<file path="config.mk">
export PLATFORM = asap7
export DESIGN_NAME = display_scanner_flat
export DESIGN_NICKNAME = d
export VERILOG_FILES = /design/src/rtl/display_scanner_if.sv /design/src/rtl/display_scanner.sv /design/src/flat_wrapper.sv
export SDC_FILE = /design/constraint.sdc
export NUM_CORES = 1
export LEC_CHECK = 0
export BUFFER_PORTS_ARGS = -buffer_cell BUFx2_ASAP7_75t_R
export CAP_MARGIN = 30
export CORE_AREA = 1 1 14.1 14.3
export CORNER = BC
export DETAILED_ROUTE_END_ITERATION = 8
export DIE_AREA = 0 0 15.1 15.3
export PLACE_DENSITY = 0.57
export SLEW_MARGIN = 25
export SYNTH_ARGS = -nofsm -noshare
export SYNTH_HDL_FRONTEND = slang
export SYNTH_SLANG_ARGS = --single-unit
</file>
<file path="constraint.sdc">
# times in ps, capacitances in fF
create_clock -name clk -period 270 [get_ports clk]
set_input_delay 81 -clock clk [delete_from_list [all_inputs] [get_ports clk]]
set_output_delay 81 -clock clk [all_outputs]
set_load 5 [all_outputs]
</file>
<file path="src/rtl/display_scanner_if.sv">
// Frame handoff between the per-digit segment decoders and the display scanner.
// The source presents a whole frame of segment codes and holds it until the
// scanner signals that its pending buffer is free.
interface display_scanner_if #(
    parameter int NUM_DIGITS = 4
);
    logic [8*NUM_DIGITS-1:0] frame_data;   // digit i at [8i+7:8i], bit7 = segment A
    logic                    frame_valid;
    logic                    frame_ready;

    // Frame source (decoder side)
    modport master (
        output frame_data,
        output frame_valid,
        input  frame_ready
    );

    // Frame sink (scanner side)
    modport slave (
        input  frame_data,
        input  frame_valid,
        output frame_ready
    );
endinterface

</file>
<file path="src/rtl/display_scanner.sv">
// Time-multiplexed 7-segment display scanner.
// Each digit slot is 8 sub-slots of PRESCALE clocks. Sub-slot 0 is always dark
// (anti-ghosting dead time) and sub-slots 1..bri_q are lit, giving 3-bit PWM.
// Frames are double-buffered: a new frame waits in the pending buffer and is
// promoted to the displayed buffer only at a frame boundary, so a scan never
// shows a mix of two frames.
module display_scanner #(
    parameter int NUM_DIGITS     = 4,
    parameter int PRESCALE       = 50000,
    parameter bit SEG_ACTIVE_LOW = 1'b0,
    parameter bit DIG_ACTIVE_LOW = 1'b1,
    localparam int IDX_W         = (NUM_DIGITS > 1) ? $clog2(NUM_DIGITS) : 1
) (
    input  logic                  clk,
    input  logic                  rst_n,
    display_scanner_if.slave      frame_bus,
    input  logic [2:0]            brightness,
    output logic [7:0]            seg_out,
    output logic [NUM_DIGITS-1:0] dig_sel,
    output logic [IDX_W-1:0]      scan_idx,
    output logic                  frame_start
);

    localparam int                    PRE_W   = (PRESCALE > 1) ? $clog2(PRESCALE) : 1;
    localparam logic [7:0]            SEG_OFF = SEG_ACTIVE_LOW ? 8'hFF : 8'h00;
    localparam logic [NUM_DIGITS-1:0] DIG_OFF = {NUM_DIGITS{DIG_ACTIVE_LOW}};

    // Scan counters
    logic [PRE_W-1:0]            r_pre_cnt;
    logic [2:0]                  r_sub_cnt;
    logic [IDX_W-1:0]            r_dig_cnt;

    // Frame buffers
    logic [8*NUM_DIGITS-1:0]     r_active_frame;
    logic [8*NUM_DIGITS-1:0]     r_pending_frame;
    logic                        r_pending_full;

    // Brightness latched per digit slot
    logic [2:0]                  r_bri_q;

    // Registered outputs
    logic [7:0]                  r_seg_out;
    logic [NUM_DIGITS-1:0]       r_dig_sel;
    logic [IDX_W-1:0]            r_scan_idx;

    logic                        w_pre_wrap;
    logic                        w_sub_wrap;
    logic                        w_boundary;
    logic                        w_slot_start;
    logic                        w_accept;
    logic                        w_lit;
    logic [7:0]                  w_seg_code;
    logic [NUM_DIGITS-1:0]       w_dig_onehot;

    assign w_pre_wrap   = (r_pre_cnt == PRE_W'(PRESCALE - 1));
    assign w_sub_wrap   = w_pre_wrap && (r_sub_cnt == 3'd7);
    assign w_boundary   = w_sub_wrap && (r_dig_cnt == IDX_W'(NUM_DIGITS - 1));
    assign w_slot_start = (r_pre_cnt == '0) && (r_sub_cnt == 3'd0);

    // The pending buffer is the only thing that can back-pressure the source.
    assign frame_bus.frame_ready = !r_pending_full;
    assign w_accept              = frame_bus.frame_valid && !r_pending_full;

    // Sub-slot 0 is the dead time; sub-slots 1..bri_q carry the PWM on-time.
    assign w_lit = (r_sub_cnt != 3'd0) && (r_sub_cnt <= r_bri_q);

    // Select the segment code and one-hot enable of the digit under scan
    always_comb begin
        // NOTE: every always_comb output gets a default first so no path leaves it unassigned and infers a latch.
        w_seg_code   = '0;
        w_dig_onehot = '0;
        for (int i = 0; i < NUM_DIGITS; i++) begin
            if (r_dig_cnt == IDX_W'(i)) begin
                w_seg_code      = r_active_frame[8*i +: 8];
                w_dig_onehot[i] = 1'b1;
            end
        end
    end

    // Prescaler, sub-slot and digit counters; digit index wraps, never saturates
    always_ff @(posedge clk or negedge rst_n) begin
        if (!rst_n) begin
            r_pre_cnt <= '0;
            r_sub_cnt <= 3'd0;
            r_dig_cnt <= '0;
        end else if (w_pre_wrap) begin
            // NOTE: sequential state uses non-blocking assignments so every register sees pre-edge values.
            r_pre_cnt <= '0;
            r_sub_cnt <= r_sub_cnt + 3'd1;
            if (w_sub_wrap) begin
                r_dig_cnt <= (r_dig_cnt == IDX_W'(NUM_DIGITS - 1)) ? '0 : r_dig_cnt + IDX_W'(1);
            end
        end else begin
            r_pre_cnt <= r_pre_cnt + PRE_W'(1);
        end
    end

    // Pending flag and displayed frame: accept on handshake, promote at the frame boundary
    always_ff @(posedge clk or negedge rst_n) begin
        if (!rst_n) begin
            r_pending_full <= 1'b0;
            r_active_frame <= '0;
        end else begin
            // Accept and promote are exclusive: accepting needs the buffer empty, promoting needs it full.
            if (w_accept) begin
                r_pending_full <= 1'b1;
            end else if (w_boundary && r_pending_full) begin
                r_pending_full <= 1'b0;
            end
            if (w_boundary && r_pending_full) begin
                r_active_frame <= r_pending_frame;
            end
        end
    end

    // Pending frame data register
    always_ff @(posedge clk) begin
        // NOTE: data-only storage is left unreset; r_pending_full qualifies it, so its power-up contents are never used.
        if (w_accept) begin
            r_pending_frame <= frame_bus.frame_data;
        end
    end

    // Latch brightness at the start of each digit slot so mid-slot changes wait for the next slot
    always_ff @(posedge clk or negedge rst_n) begin
        if (!rst_n) begin
            r_bri_q <= 3'd0;
        end else if (w_slot_start) begin
            r_bri_q <= brightness;
        end
    end

    // Output stage: one cycle behind the counters, polarity applied here
    always_ff @(posedge clk or negedge rst_n) begin
        if (!rst_n) begin
            r_seg_out  <= SEG_OFF;
            r_dig_sel  <= DIG_OFF;
            r_scan_idx <= '0;
        end else begin
            r_seg_out  <= w_lit ? (w_seg_code ^ SEG_OFF) : SEG_OFF;
            r_dig_sel  <= w_lit ? (w_dig_onehot ^ DIG_OFF) : DIG_OFF;
            r_scan_idx <= r_dig_cnt;
        end
    end

    assign seg_out     = r_seg_out;
    assign dig_sel     = r_dig_sel;
    assign scan_idx    = r_scan_idx;
    assign frame_start = w_boundary;

endmodule

</file>
<file path="src/flat_wrapper.sv">
// flat-port wrapper written by rule: the top's interface ports become plain ports
module display_scanner_flat 
#(
    parameter int NUM_DIGITS     = 4,
    parameter int PRESCALE       = 50000,
    parameter bit SEG_ACTIVE_LOW = 1'b0,
    parameter bit DIG_ACTIVE_LOW = 1'b1,
    localparam int IDX_W         = (NUM_DIGITS > 1) ? $clog2(NUM_DIGITS) : 1
)
  (clk, rst_n, brightness, seg_out, dig_sel, scan_idx, frame_start, frame_bus_frame_data, frame_bus_frame_valid, frame_bus_frame_ready);
  display_scanner_if #(.NUM_DIGITS(NUM_DIGITS)) frame_bus_i ();
  input  logic clk;
  input  logic rst_n;
  input  logic [2:0] brightness;
  output logic [7:0] seg_out;
  output logic [NUM_DIGITS-1:0] dig_sel;
  output logic [IDX_W-1:0] scan_idx;
  output logic frame_start;
  input wire logic [$bits(frame_bus_i.frame_data)-1:0] frame_bus_frame_data;
  input wire logic [$bits(frame_bus_i.frame_valid)-1:0] frame_bus_frame_valid;
  output wire logic [$bits(frame_bus_i.frame_ready)-1:0] frame_bus_frame_ready;
  assign frame_bus_i.frame_data = frame_bus_frame_data;
  assign frame_bus_i.frame_valid = frame_bus_frame_valid;
  assign frame_bus_frame_ready = frame_bus_i.frame_ready;
  display_scanner #(.NUM_DIGITS(NUM_DIGITS), .PRESCALE(PRESCALE), .SEG_ACTIVE_LOW(SEG_ACTIVE_LOW), .DIG_ACTIVE_LOW(DIG_ACTIVE_LOW)) u_core (.clk(clk), .rst_n(rst_n), .frame_bus(frame_bus_i), .brightness(brightness), .seg_out(seg_out), .dig_sel(dig_sel), .scan_idx(scan_idx), .frame_start(frame_start));
endmodule
</file>
==> impl_results.md, run 1 <==
* Status: finished, violations left
* Violated checks: setup timing
* Worst Tran Pin Value at around 83 ps
* Rows at 48
* DR vias at 4,293
* Ys flop type: DFFASRHQNx1
* Antenna diode count at 0
* Dominant cells by area after synthesis: DFFASRHQNx1 40%, DFFHQNx1 14%, AOI21x1 6.1%
* Startpoint Class: flop
* M4 GRT Util at 0.02069
* Setup TNS at -15.09 ps
* Fmax at 3508 MHz
* Slowest cell on crit path: DFFASRHQNx1
* HP Class: in2async
* Final Hold Viols at 0
* # clock sinks at 103
* Die X at 15.10 um
* Remaining DRCs at 0
* GRT busiest layer: M2
* Layout Nets at 595
* Die area at 231.0 sq um
* CP cell instances: OR4x1, OR3x1, OR3x1, NOR2x1, BUFx3
* Clock transition at path regs at 21 ps
* Routability Congestion at 0.5423
* Bufs and invs on worst path at 1
* Largest net degree at the start of global routing at 42
* Wire length on M2 at 494 um
* #FFs+latches synth at 103
* Pwr/cell area at about 12,000 nW/um^2
* Max Root-Sink Buffers at 2
* Layout area overhead at 16.97%
* Area leader, netlist: DFFASRHQNx1
* Congestion Overflow GR at 0
* Layout cell share with drive strength beyond 1 at 0.2580
* Clk_skew at 3.831 ps
* Pre-antenna DRT Iters at 3
* Avg WL per Cell at roughly 1.8 um
* Port Buffers at between 50 and 60
* Final wirelength at roughly 1.2 mm
* M2 global-route usage at 0.1568
* Slew headroom at 0.7394
* Initial DRC count at 138
* Critical path class: reg2out
* Data arrival time of the critical path at 204 ps
* Routed wl M3 at 541 um
* Synth async-reset ratio at 0.6893
* CTS tree: built
* M3 usage at 0.1158
* Final Slew Violations at 0
* Total GRT Usage at 0.06428
* H-tree Lvls at 3
* Required @ worst endpoint at between 150 and 200 ps
* Antenna-violating nets left at 0
* Tmin final at 285.1 ps
* IO Pins at 54
* Syn_area_per_cell at 0.1568 sq um
* Final Cycle Share at 1.056
* First-pass GRT wire length at 1.893 mm
* Clk Latency, worst-skew pair at between 40 and 50 ps
* Die Height at 15.30 um
* PnR worst setup slack at -15.09 ps
* Crit Path Max Fanout at 2
* RSZ-0062 raised after global routing: yes
* Area fraction of the dominant cell type after synthesis at 0.4011
* Register area share after synthesis at 0.5402
* Initial Util at 0.3962
* Post-Syn Area at 67.10 sq um
* Most used cell, CP: OR3x1
* Tot Pwr at 0.9291 mW
* Commonest cells after routing, fill and taps aside: 71 x DFFASRHQNx1, 71 x TIEHIx1, 54 x BUFx2
* P_leak at 39.01 nW
* Core ar. at ~170 sq um
* Yosys warnings at 1
* Number of buffers created by CTS at 9
* VDD IR-drop max at 3.598 mV
* Root Buffer: BUFx4
* M4 WL at 95 um
* Cells after Synth at 428
* CP Capture Type: output pin
* Hpwl dp at 848.7 um
* Vias per cell at 6.524
* WHS at 38.17 ps
* Worst slack at placement at 23.11 ps
* Number of global-route vias before repair at 3,902
* Top Family by Delay on Critical Path: simple AND/OR/NAND/NOR gates
* Slowest stage delay, CP at 45 ps
* Hold Buf Count CTS at 0
* # setup viols final at 1
* Yosys cell types at 26
* Maxcap violations at 0
## registers in the layout (all words and copies together) (netlist names)
register	flops
u_core.scan_idx	2
u_core.r_pending_full	1
u_core.r_pre_cnt	16
u_core.seg_out	8
u_core.r_pending_frame	32
u_core.r_sub_cnt	3
u_core.dig_sel	4
u_core.r_active_frame	32
u_core.r_bri_q	3
u_core.r_dig_cnt	2
## timing repair
action | in CTS | in global routing
setup buffers | 6 | 1
setup endpoints to repair | 1 | 1
gates cloned | 0 | 0
resized for setup | 1 | 0
pin swaps | 5 | 3
## power by group
part | internal (mW) | switching, mW
combinational | 0.0381 | 0.0353
sequential | 0.441 | 0.0193
clock | 0.213 | 0.182
## worst paths after layout
path / start / endpoint / slack, ps / cells after the start
setup reg to reg: u_core.r_pre_cnt[3] / u_core.r_active_frame[18] / 41 / 7
min in group clk: u_core.r_active_frame[25] / u_core.r_active_frame[25] / 39 / 1
hold / removal: rst_n / u_core.r_pre_cnt[7] / 38 / 1
hold reg to reg: u_core.r_active_frame[25] / u_core.r_active_frame[25] / 39 / 1
setup / recovery: u_core.r_pre_cnt[3] / frame_start / -15 / 5
max in group asynchronous: rst_n / u_core.r_active_frame[29] / 165 / 2
## synth_stat cells, types with 3 or more instances
cell type / number
AND2x2: 4
AND3x1: 9
AND4x1: 38
AO21x1: 32
AOI21x1: 35
BUFx12f: 3
BUFx2: 24
DFFASRHQNx1: 71
DFFHQNx1: 32
INVx1: 42
NAND2x1: 21
NOR2x1: 35
OA211x2: 26
OA21x2: 5
OAI21x1: 6
OR2x2: 4
OR3x1: 8
OR4x1: 10
XNOR2x2: 7
XOR2x2: 6
## area by class of cell
type / instances / area, sq um
Multi-Input combinational cell: 253 / 26.14
Clock buffer: 16 / 2.260
Timing Repair Buffer: 77 / 6.094
Tap cell: 96 / 2.799
Fill cell: 835 / 90.88
Tie cell: 71 / 3.106
Sequential cell: 103 / 36.25
Inverter: 42 / 1.837
## layer usage
layer / part of all wire / vias up
M6: 0 / 0
M4: 0.081 / 32
M7: 0 / -
M3: 0.46 / 198
M5: 0.034 / 0
M1: - / 1660
M2: 0.42 / 2403
## per-stage QoR
step | instance area, sq um | cells | utilization
after floorplan | 70.16 | 498 | -
after global placement | 75.60 | 635 | 0.4464
after detailed placement | 75.60 | 635 | 0.4464
after CTS | 78.40 | 657 | 0.4629
after global routing | 78.48 | 658 | 0.4634
final | 78.48 | 658 | 0.4634
## logic make-up (layout without fill, tap and decap cells)
logic type | count (synthesis) | in the layout | share of synthesized area
xor+xnor | 13 | 13 | 0.03107
simple gates | 136 | 136 | 0.1927
other cells | 1 | 71 | 0.0006519
compound gates | 104 | 104 | 0.1658
flops | 103 | 103 | 0.5402
buf+inv | 71 | 135 | 0.06953
No activity file was read; power rests on OpenSTA's default activity.
==> run 2, diff against run 1 <==
--- a/config.mk
+++ b/config.mk
@@ -7,11 +7,13 @@
 export LEC_CHECK = 0
 export BUFFER_PORTS_ARGS = -buffer_cell BUFx2_ASAP7_75t_R
 export CAP_MARGIN = 30
+export CELL_PAD_IN_SITES_DETAIL_PLACEMENT = 0
+export CELL_PAD_IN_SITES_GLOBAL_PLACEMENT = 1
 export CORE_AREA = 1 1 14.1 14.3
 export CORNER = BC
 export DETAILED_ROUTE_END_ITERATION = 8
 export DIE_AREA = 0 0 15.1 15.3
-export PLACE_DENSITY = 0.57
+export PLACE_DENSITY = 0.67
 export SLEW_MARGIN = 25
 export SYNTH_ARGS = -nofsm -noshare
 export SYNTH_HDL_FRONTEND = slang
==> impl_results.md, run 2 (synthesis results as in run 1) <==
* Status: finished, violations left
* Violated checks: setup timing
* Hpwl dp at 882.9 um (+4.0%)
* WHS at 33.93 ps (-4.242 ps)
* Slew headroom at 0.7337 (-0.005689)
* Biggest regs: u_core.r_active_frame: 32 flops, u_core.r_pending_frame: 32 flops, u_core.r_pre_cnt: 16 flops
* CTS tree: built
* Pre-antenna DRT Iters at 2 (-1)
* Rows at 48 (unchanged)
* Most used cell, CP: OR3x1
* Layout area overhead at 16.71%
* R2R Path End: u_core.r_active_frame[15]
* Hold Buf Count CTS at 0 (unchanged)
* Max Root-Sink Buffers at 2 (unchanged)
* Final Hold Viols at 0 (unchanged)
* PnR worst setup slack at -18.78 ps (-3.695 ps)
* Critical path class: reg2out
* Total GRT Usage at 0.06638 (+0.002099)
* DR vias at 4,249 (-1.0%)
* Slowest cell on crit path: DFFASRHQNx1
* Initial DRC count at 98 (-29%)
* Congestion Overflow GR at 0 (unchanged)
* # clock sinks at 103 (unchanged)
* Number of buffers created by CTS at 9 (unchanged)
* Initial Util at 0.3962 (unchanged)
* Worst Tran Pin Value at 85.23 ps (+1.820 ps)
* Die area at 231.0 sq um (unchanged)
* HP Class: in2async
* # setup viols final at 1 (unchanged)
* Commonest cells after routing, fill and taps aside: 71 x DFFASRHQNx1, 71 x TIEHIx1, 52 x BUFx2
* R2R Path Start: u_core.r_sub_cnt[2]
* CP cell instances: OR4x1, OR3x1, OR3x1, NOR2x1, BUFx3
* Vias per cell at 6.467 (-0.87%)
* Pwr/cell area at 11,390 nW/um^2 (-3.8%)
* Crit Path Max Fanout at 3 (+1)
* Remaining DRCs at 0 (unchanged)
* Final wirelength at 1.204 mm (+2.8%)
* Die Height at 15.30 um (unchanged)
* H-tree Lvls at 3 (unchanged)
* Clk_skew at 3.917 ps (+0.08573 ps)
* Port Buffers at 53 (unchanged)
* Layout cell share with drive strength beyond 1 at 0.2567 (-0.001323)
* Setup TNS at -18.78 ps (-3.695 ps)
* P_leak at 38.89 nW (-0.32%)
* Avg WL per Cell at 1.833 um (+3.0%)
* Routability Congestion at 0.5381 (-0.77%)
* Clock transition at path regs at 22 ps (about the same)
* Final Slew Violations at 0 (unchanged)
* Number of global-route vias before repair at 3,934 (+0.82%)
* Layout Nets at 594 (-0.17%)
* Startpoint Class: flop
* Maxcap violations at 0 (unchanged)
* Final Cycle Share at 1.070 (+0.01369)
* Die X at 15.10 um (unchanged)
* Cells on worst reg2reg path at 5 (-2)
* Flop2flop setup slack at 56 ps (+14 ps)
* Fmax at 3463 MHz (-1.3%)
* First-pass GRT wire length at 1.953 mm (+3.2%)
* Final Core Density at 0.4624 (-0.001034)
* Slowest stage delay, CP at 49 ps (+4 ps)
* Clk Latency, worst-skew pair at 50 ps (about the same)
* Data arrival time of the critical path at 208 ps (+4 ps)
* Antenna-violating nets left at 0 (unchanged)
* RSZ-0062 raised after global routing: yes
* Core ar. at 169.4 sq um (unchanged)
* CP Capture Type: output pin
* Tot Pwr at 0.8918 mW (-4.0%)
* IO Pins at 54 (unchanged)
* Antenna diode count at 0 (unchanged)
* Root Buffer: BUFx4
* VDD IR-drop max at 2.996 mV (-17%)
* Tmin final at 288.8 ps (+3.695 ps)
* Largest net degree at the start of global routing at 35 (-17%)
* Required @ worst endpoint at 189 ps (about the same)
## run 2: cell types whose count changed in the layout (fill, tap and decap cells not counted), sizes merged
cell  before  now
BUF       93   89
INV       42   45
## run 2: metal layers
metal | up-vias | wire length [um] | GRT usage
M7 | - | 0 | 0
M2 | 2391 | 521 | 0.1599
M1 | 1658 | - | -
M4 | 27 | 89 | 0.02326
M3 | 173 | 559 | 0.1234
M6 | 0 | 0 | 0
M5 | 0 | 33 | 0.01984
## run 2: repair_timing
| item | in CTS | in global routing |
|---|---|---|
| endpoints found under the setup margin | 1 | 1 |
| setup buffers | 3 | 2 |
| cloned | 0 | 0 |
| pin swaps | 4 | 3 |
| resized for setup | 1 | 0 |
## run 2: power breakdown
part / switching (mW) / total, mW / internal [mW]
sequential: 0.0200 / 0.461 / 0.441
clock: 0.194 / 0.357 / 0.163
combinational: 0.0350 / 0.0732 / 0.0381
## run 2: how the worst max path moves through the flow
| stage | to | cells after the start | slack (ps) | start |
|---|---|---|---|---|
| 6_report | frame_start | 5 | -19 | u_core.r_pre_cnt[3] |
| 5_1_grt | frame_start | 5 | -29 | u_core.r_pre_cnt[3] |
| 4_1_cts | frame_start | 5 | -24 | u_core.r_pre_cnt[3] |
| 3_5_place_dp | frame_start | 5 | 22 | u_core.r_pre_cnt[14] |
| 3_3_place_gp | frame_start | 5 | 24 | u_core.r_pre_cnt[14] |
| 2_1_floorplan | frame_start | 5 | 20 | u_core.r_pre_cnt[0] |
## run 2: final cells by class
class	instances	area [sq um]
clock buffers	13	1.662
flip-flops and latches	103	36.25
fillers	876	91.05
clock inverters	3	0.2770
multi-input cells	253	26.14
inverters	42	1.837
repair buffers	76	6.240
tie cells	71	3.106
well taps	96	2.799
## run 2: stage by stage
stage	instances	instance area [sq um]	setup slack, ps
floorplan	498	70.16	19.74
global placement	636	75.92	23.81
detailed placement	636	75.92	22.41
CTS	655	78.13	-24.33
global route	657	78.31	-28.65
finish	657	78.31	-18.78
## run 2: critical path: cells and delay by family, from the launching register on
kind,cells,cell delay [ps]
AND/OR/NAND/NOR,4,91
flip-flops,1,49
buffers and inverters,1,17
==> run 3, diff against run 2 <==
--- a/config.mk
+++ b/config.mk
@@ -14,6 +14,7 @@
 export DETAILED_ROUTE_END_ITERATION = 8
 export DIE_AREA = 0 0 15.1 15.3
 export PLACE_DENSITY = 0.67
+export RECOVER_POWER = 100
 export SLEW_MARGIN = 25
 export SYNTH_ARGS = -nofsm -noshare
 export SYNTH_HDL_FRONTEND = slang
==> impl_results.md, run 3 (synthesis results as in run 1) <==
* Setup TNS at -19.23 ps (-0.4468 ps)
* Worst Tran Pin Value at 148.9 ps (+63.65 ps)
* Slew headroom at 0.5348 (-0.1989)
* Clk Latency, worst-skew pair at 51 ps (about the same)
* Slowest cell on crit path: DFFASRHQNx1
* Final Hold Viols at 0 (unchanged)
* Root Buffer: BUFx4
* Bufs and invs on worst path at 1 (unchanged)
* Initial DRC count at 106 (+8.2%)
* Biggest regs: u_core.r_active_frame: 32 flops, u_core.r_pending_frame: 32 flops, u_core.r_pre_cnt: 16 flops
* Pwr/cell area at 11,430 nW/um^2 (+0.41%)
* IO Pins at 54 (unchanged)
* Avg WL per Cell at 1.826 um (-0.33%)
* Layout Nets at 594 (unchanged)
* CP Capture Type: output pin
* Core ar. at 169.4 sq um (unchanged)
* First-pass GRT wire length at 1.953 mm (unchanged)
* Cells on worst reg2reg path at 5 (unchanged)
* Antenna-violating nets left at 0 (unchanged)
* Design area at 77.93 sq um (-0.48%)
* CP cell instances: OR4x1, OR3x1, OR3x1, NOR2x1, BUFx3
* Final Cycle Share at 1.071 (+0.001655)
* Worst setup path startpoint: u_core.r_pre_cnt[3]
* Die X at 15.10 um (unchanged)
* Critical path class: reg2out
* Hpwl dp at 882.9 um (unchanged)
* Largest net degree at the start of global routing at 35 (unchanged)
* Final wirelength at 1.200 mm (-0.33%)
* Tmin final at 289.2 ps (+0.4468 ps)
* WHS at 33.86 ps (-0.06570 ps)
* CTS tree: built
* Clk_skew at 4.126 ps (+0.2088 ps)
* Post-DP Area at 75.92 sq um (unchanged)
* Routability Congestion at 0.5381 (unchanged)
* Commonest cells after routing, fill and taps aside: 71 x DFFASRHQNx1, 71 x TIEHIx1, 62 x BUFx2
* # clock sinks at 103 (unchanged)
* Layout cell share with drive strength beyond 1 at 0.2567 (unchanged)
* P_leak at 38.06 nW (-2.1%)
* Most used cell, CP: OR3x1
* PnR worst setup slack at -19.23 ps (-0.4468 ps)
* Congestion Overflow GR at 0 (unchanged)
* Number of buffers created by CTS at 9 (unchanged)
* Levels on crit path at 5 (unchanged)
* Maxcap violations at 0 (unchanged)
* Tot Pwr at 0.8911 mW (about the same)
* Remaining DRCs at 0 (unchanged)
* Startpoint Class: flop
* Status: finished, violations left
* RSZ-0062 raised after global routing: yes
* Total GRT Usage at 0.06638 (unchanged)
* DR vias at 4,240 (-0.21%)
* Data arrival time of the critical path at 208 ps (about the same)
* Crit Path Max Fanout at 3 (unchanged)
* Initial Util at 0.3962 (unchanged)
* Slowest stage delay, CP at 49 ps (about the same)
* Vias per cell at 6.454 (-0.21%)
* R2R Path Start: u_core.r_pre_cnt[14]
* Violated checks: setup timing
* # setup viols final at 1 (unchanged)
* HP Class: in2async
* VDD IR-drop max at 2.987 mV (-0.33%)
* Number of global-route vias before repair at 3,934 (unchanged)
* Port Buffers at 53 (unchanged)
* Die area at 231.0 sq um (unchanged)
* Layout area overhead at 16.15%
* Antenna diode count at 0 (unchanged)
* Required @ worst endpoint at 189 ps (about the same)
* Top Family by Delay on Critical Path: simple AND/OR/NAND/NOR gates
* H-tree Lvls at 3 (unchanged)
* Clock transition at path regs at 22 ps (about the same)
* Max Root-Sink Buffers at 2 (unchanged)
* Fmax at 3457 MHz (-0.15%)
* Pre-antenna DRT Iters at 2 (unchanged)
* Die Height at 15.30 um (unchanged)
* Final Slew Violations at 0 (unchanged)
* Rows at 48 (unchanged)
## run 3: cell types whose count changed in the layout (fill, tap and decap cells not counted)
cell	delta
BUFx2	+10
BUFx3	-6
BUFx6f	-4
## run 3: where the power goes
group	internal, mW	switching, mW
clock network	0.163	0.194
logic	0.0378	0.0350
registers	0.441	0.0200
## run 3: through the flow
| step | std cells | utilization | setup WS [ps] |
|---|---|---|---|
| finish | 657 | 0.4601 | -19.23 |
| global route | 657 | 0.4601 | -28.65 |
| detailed placement | 636 | 0.4483 | 22.41 |
| global placement | 636 | 0.4483 | 23.81 |
| CTS | 655 | 0.4613 | -24.33 |
| floorplan | 498 | - | 19.74 |
## run 3: timing repair
item,CTS,global route
setup buffers,3,2
gates cloned,0,0
pin swaps,4,3
hold buffers,0,0
setup endpoints to repair,1,1
resized for setup,1,0
## run 3: area by class of cell
type,count,area (sq um)
fill,879,91.43
clock buffer,13,1.662
inverter,42,1.837
tap,96,2.799
clock inverter,3,0.2770
timing repair buffer,76,5.861
sequential,103,36.25
multi-input combinational,253,26.14
tie,71,3.106
## run 3: per-layer routing
layer / share of wire / up-vias / wire (um) / GRT usage
M5: 0.028 / 0 / 33 / 0.01984
M3: 0.46 / 169 / 557 / 0.1234
M7: 0 / - / 0 / 0
M1: - / 1658 / - / -
M2: 0.43 / 2386 / 519 / 0.1599
M6: 0 / 0 / 0 / 0
M4: 0.075 / 27 / 90 / 0.02326
## run 3: worst paths after layout
check	slack [ps]	end
max in group asynchronous	159	u_core.r_active_frame[18]
hold / removal	34	u_core.r_sub_cnt[0]
setup reg to reg	28	u_core.r_active_frame[25]
hold reg to reg	40	u_core.r_active_frame[26]
min in group clk	40	u_core.r_active_frame[26]
setup / recovery	-19	frame_start
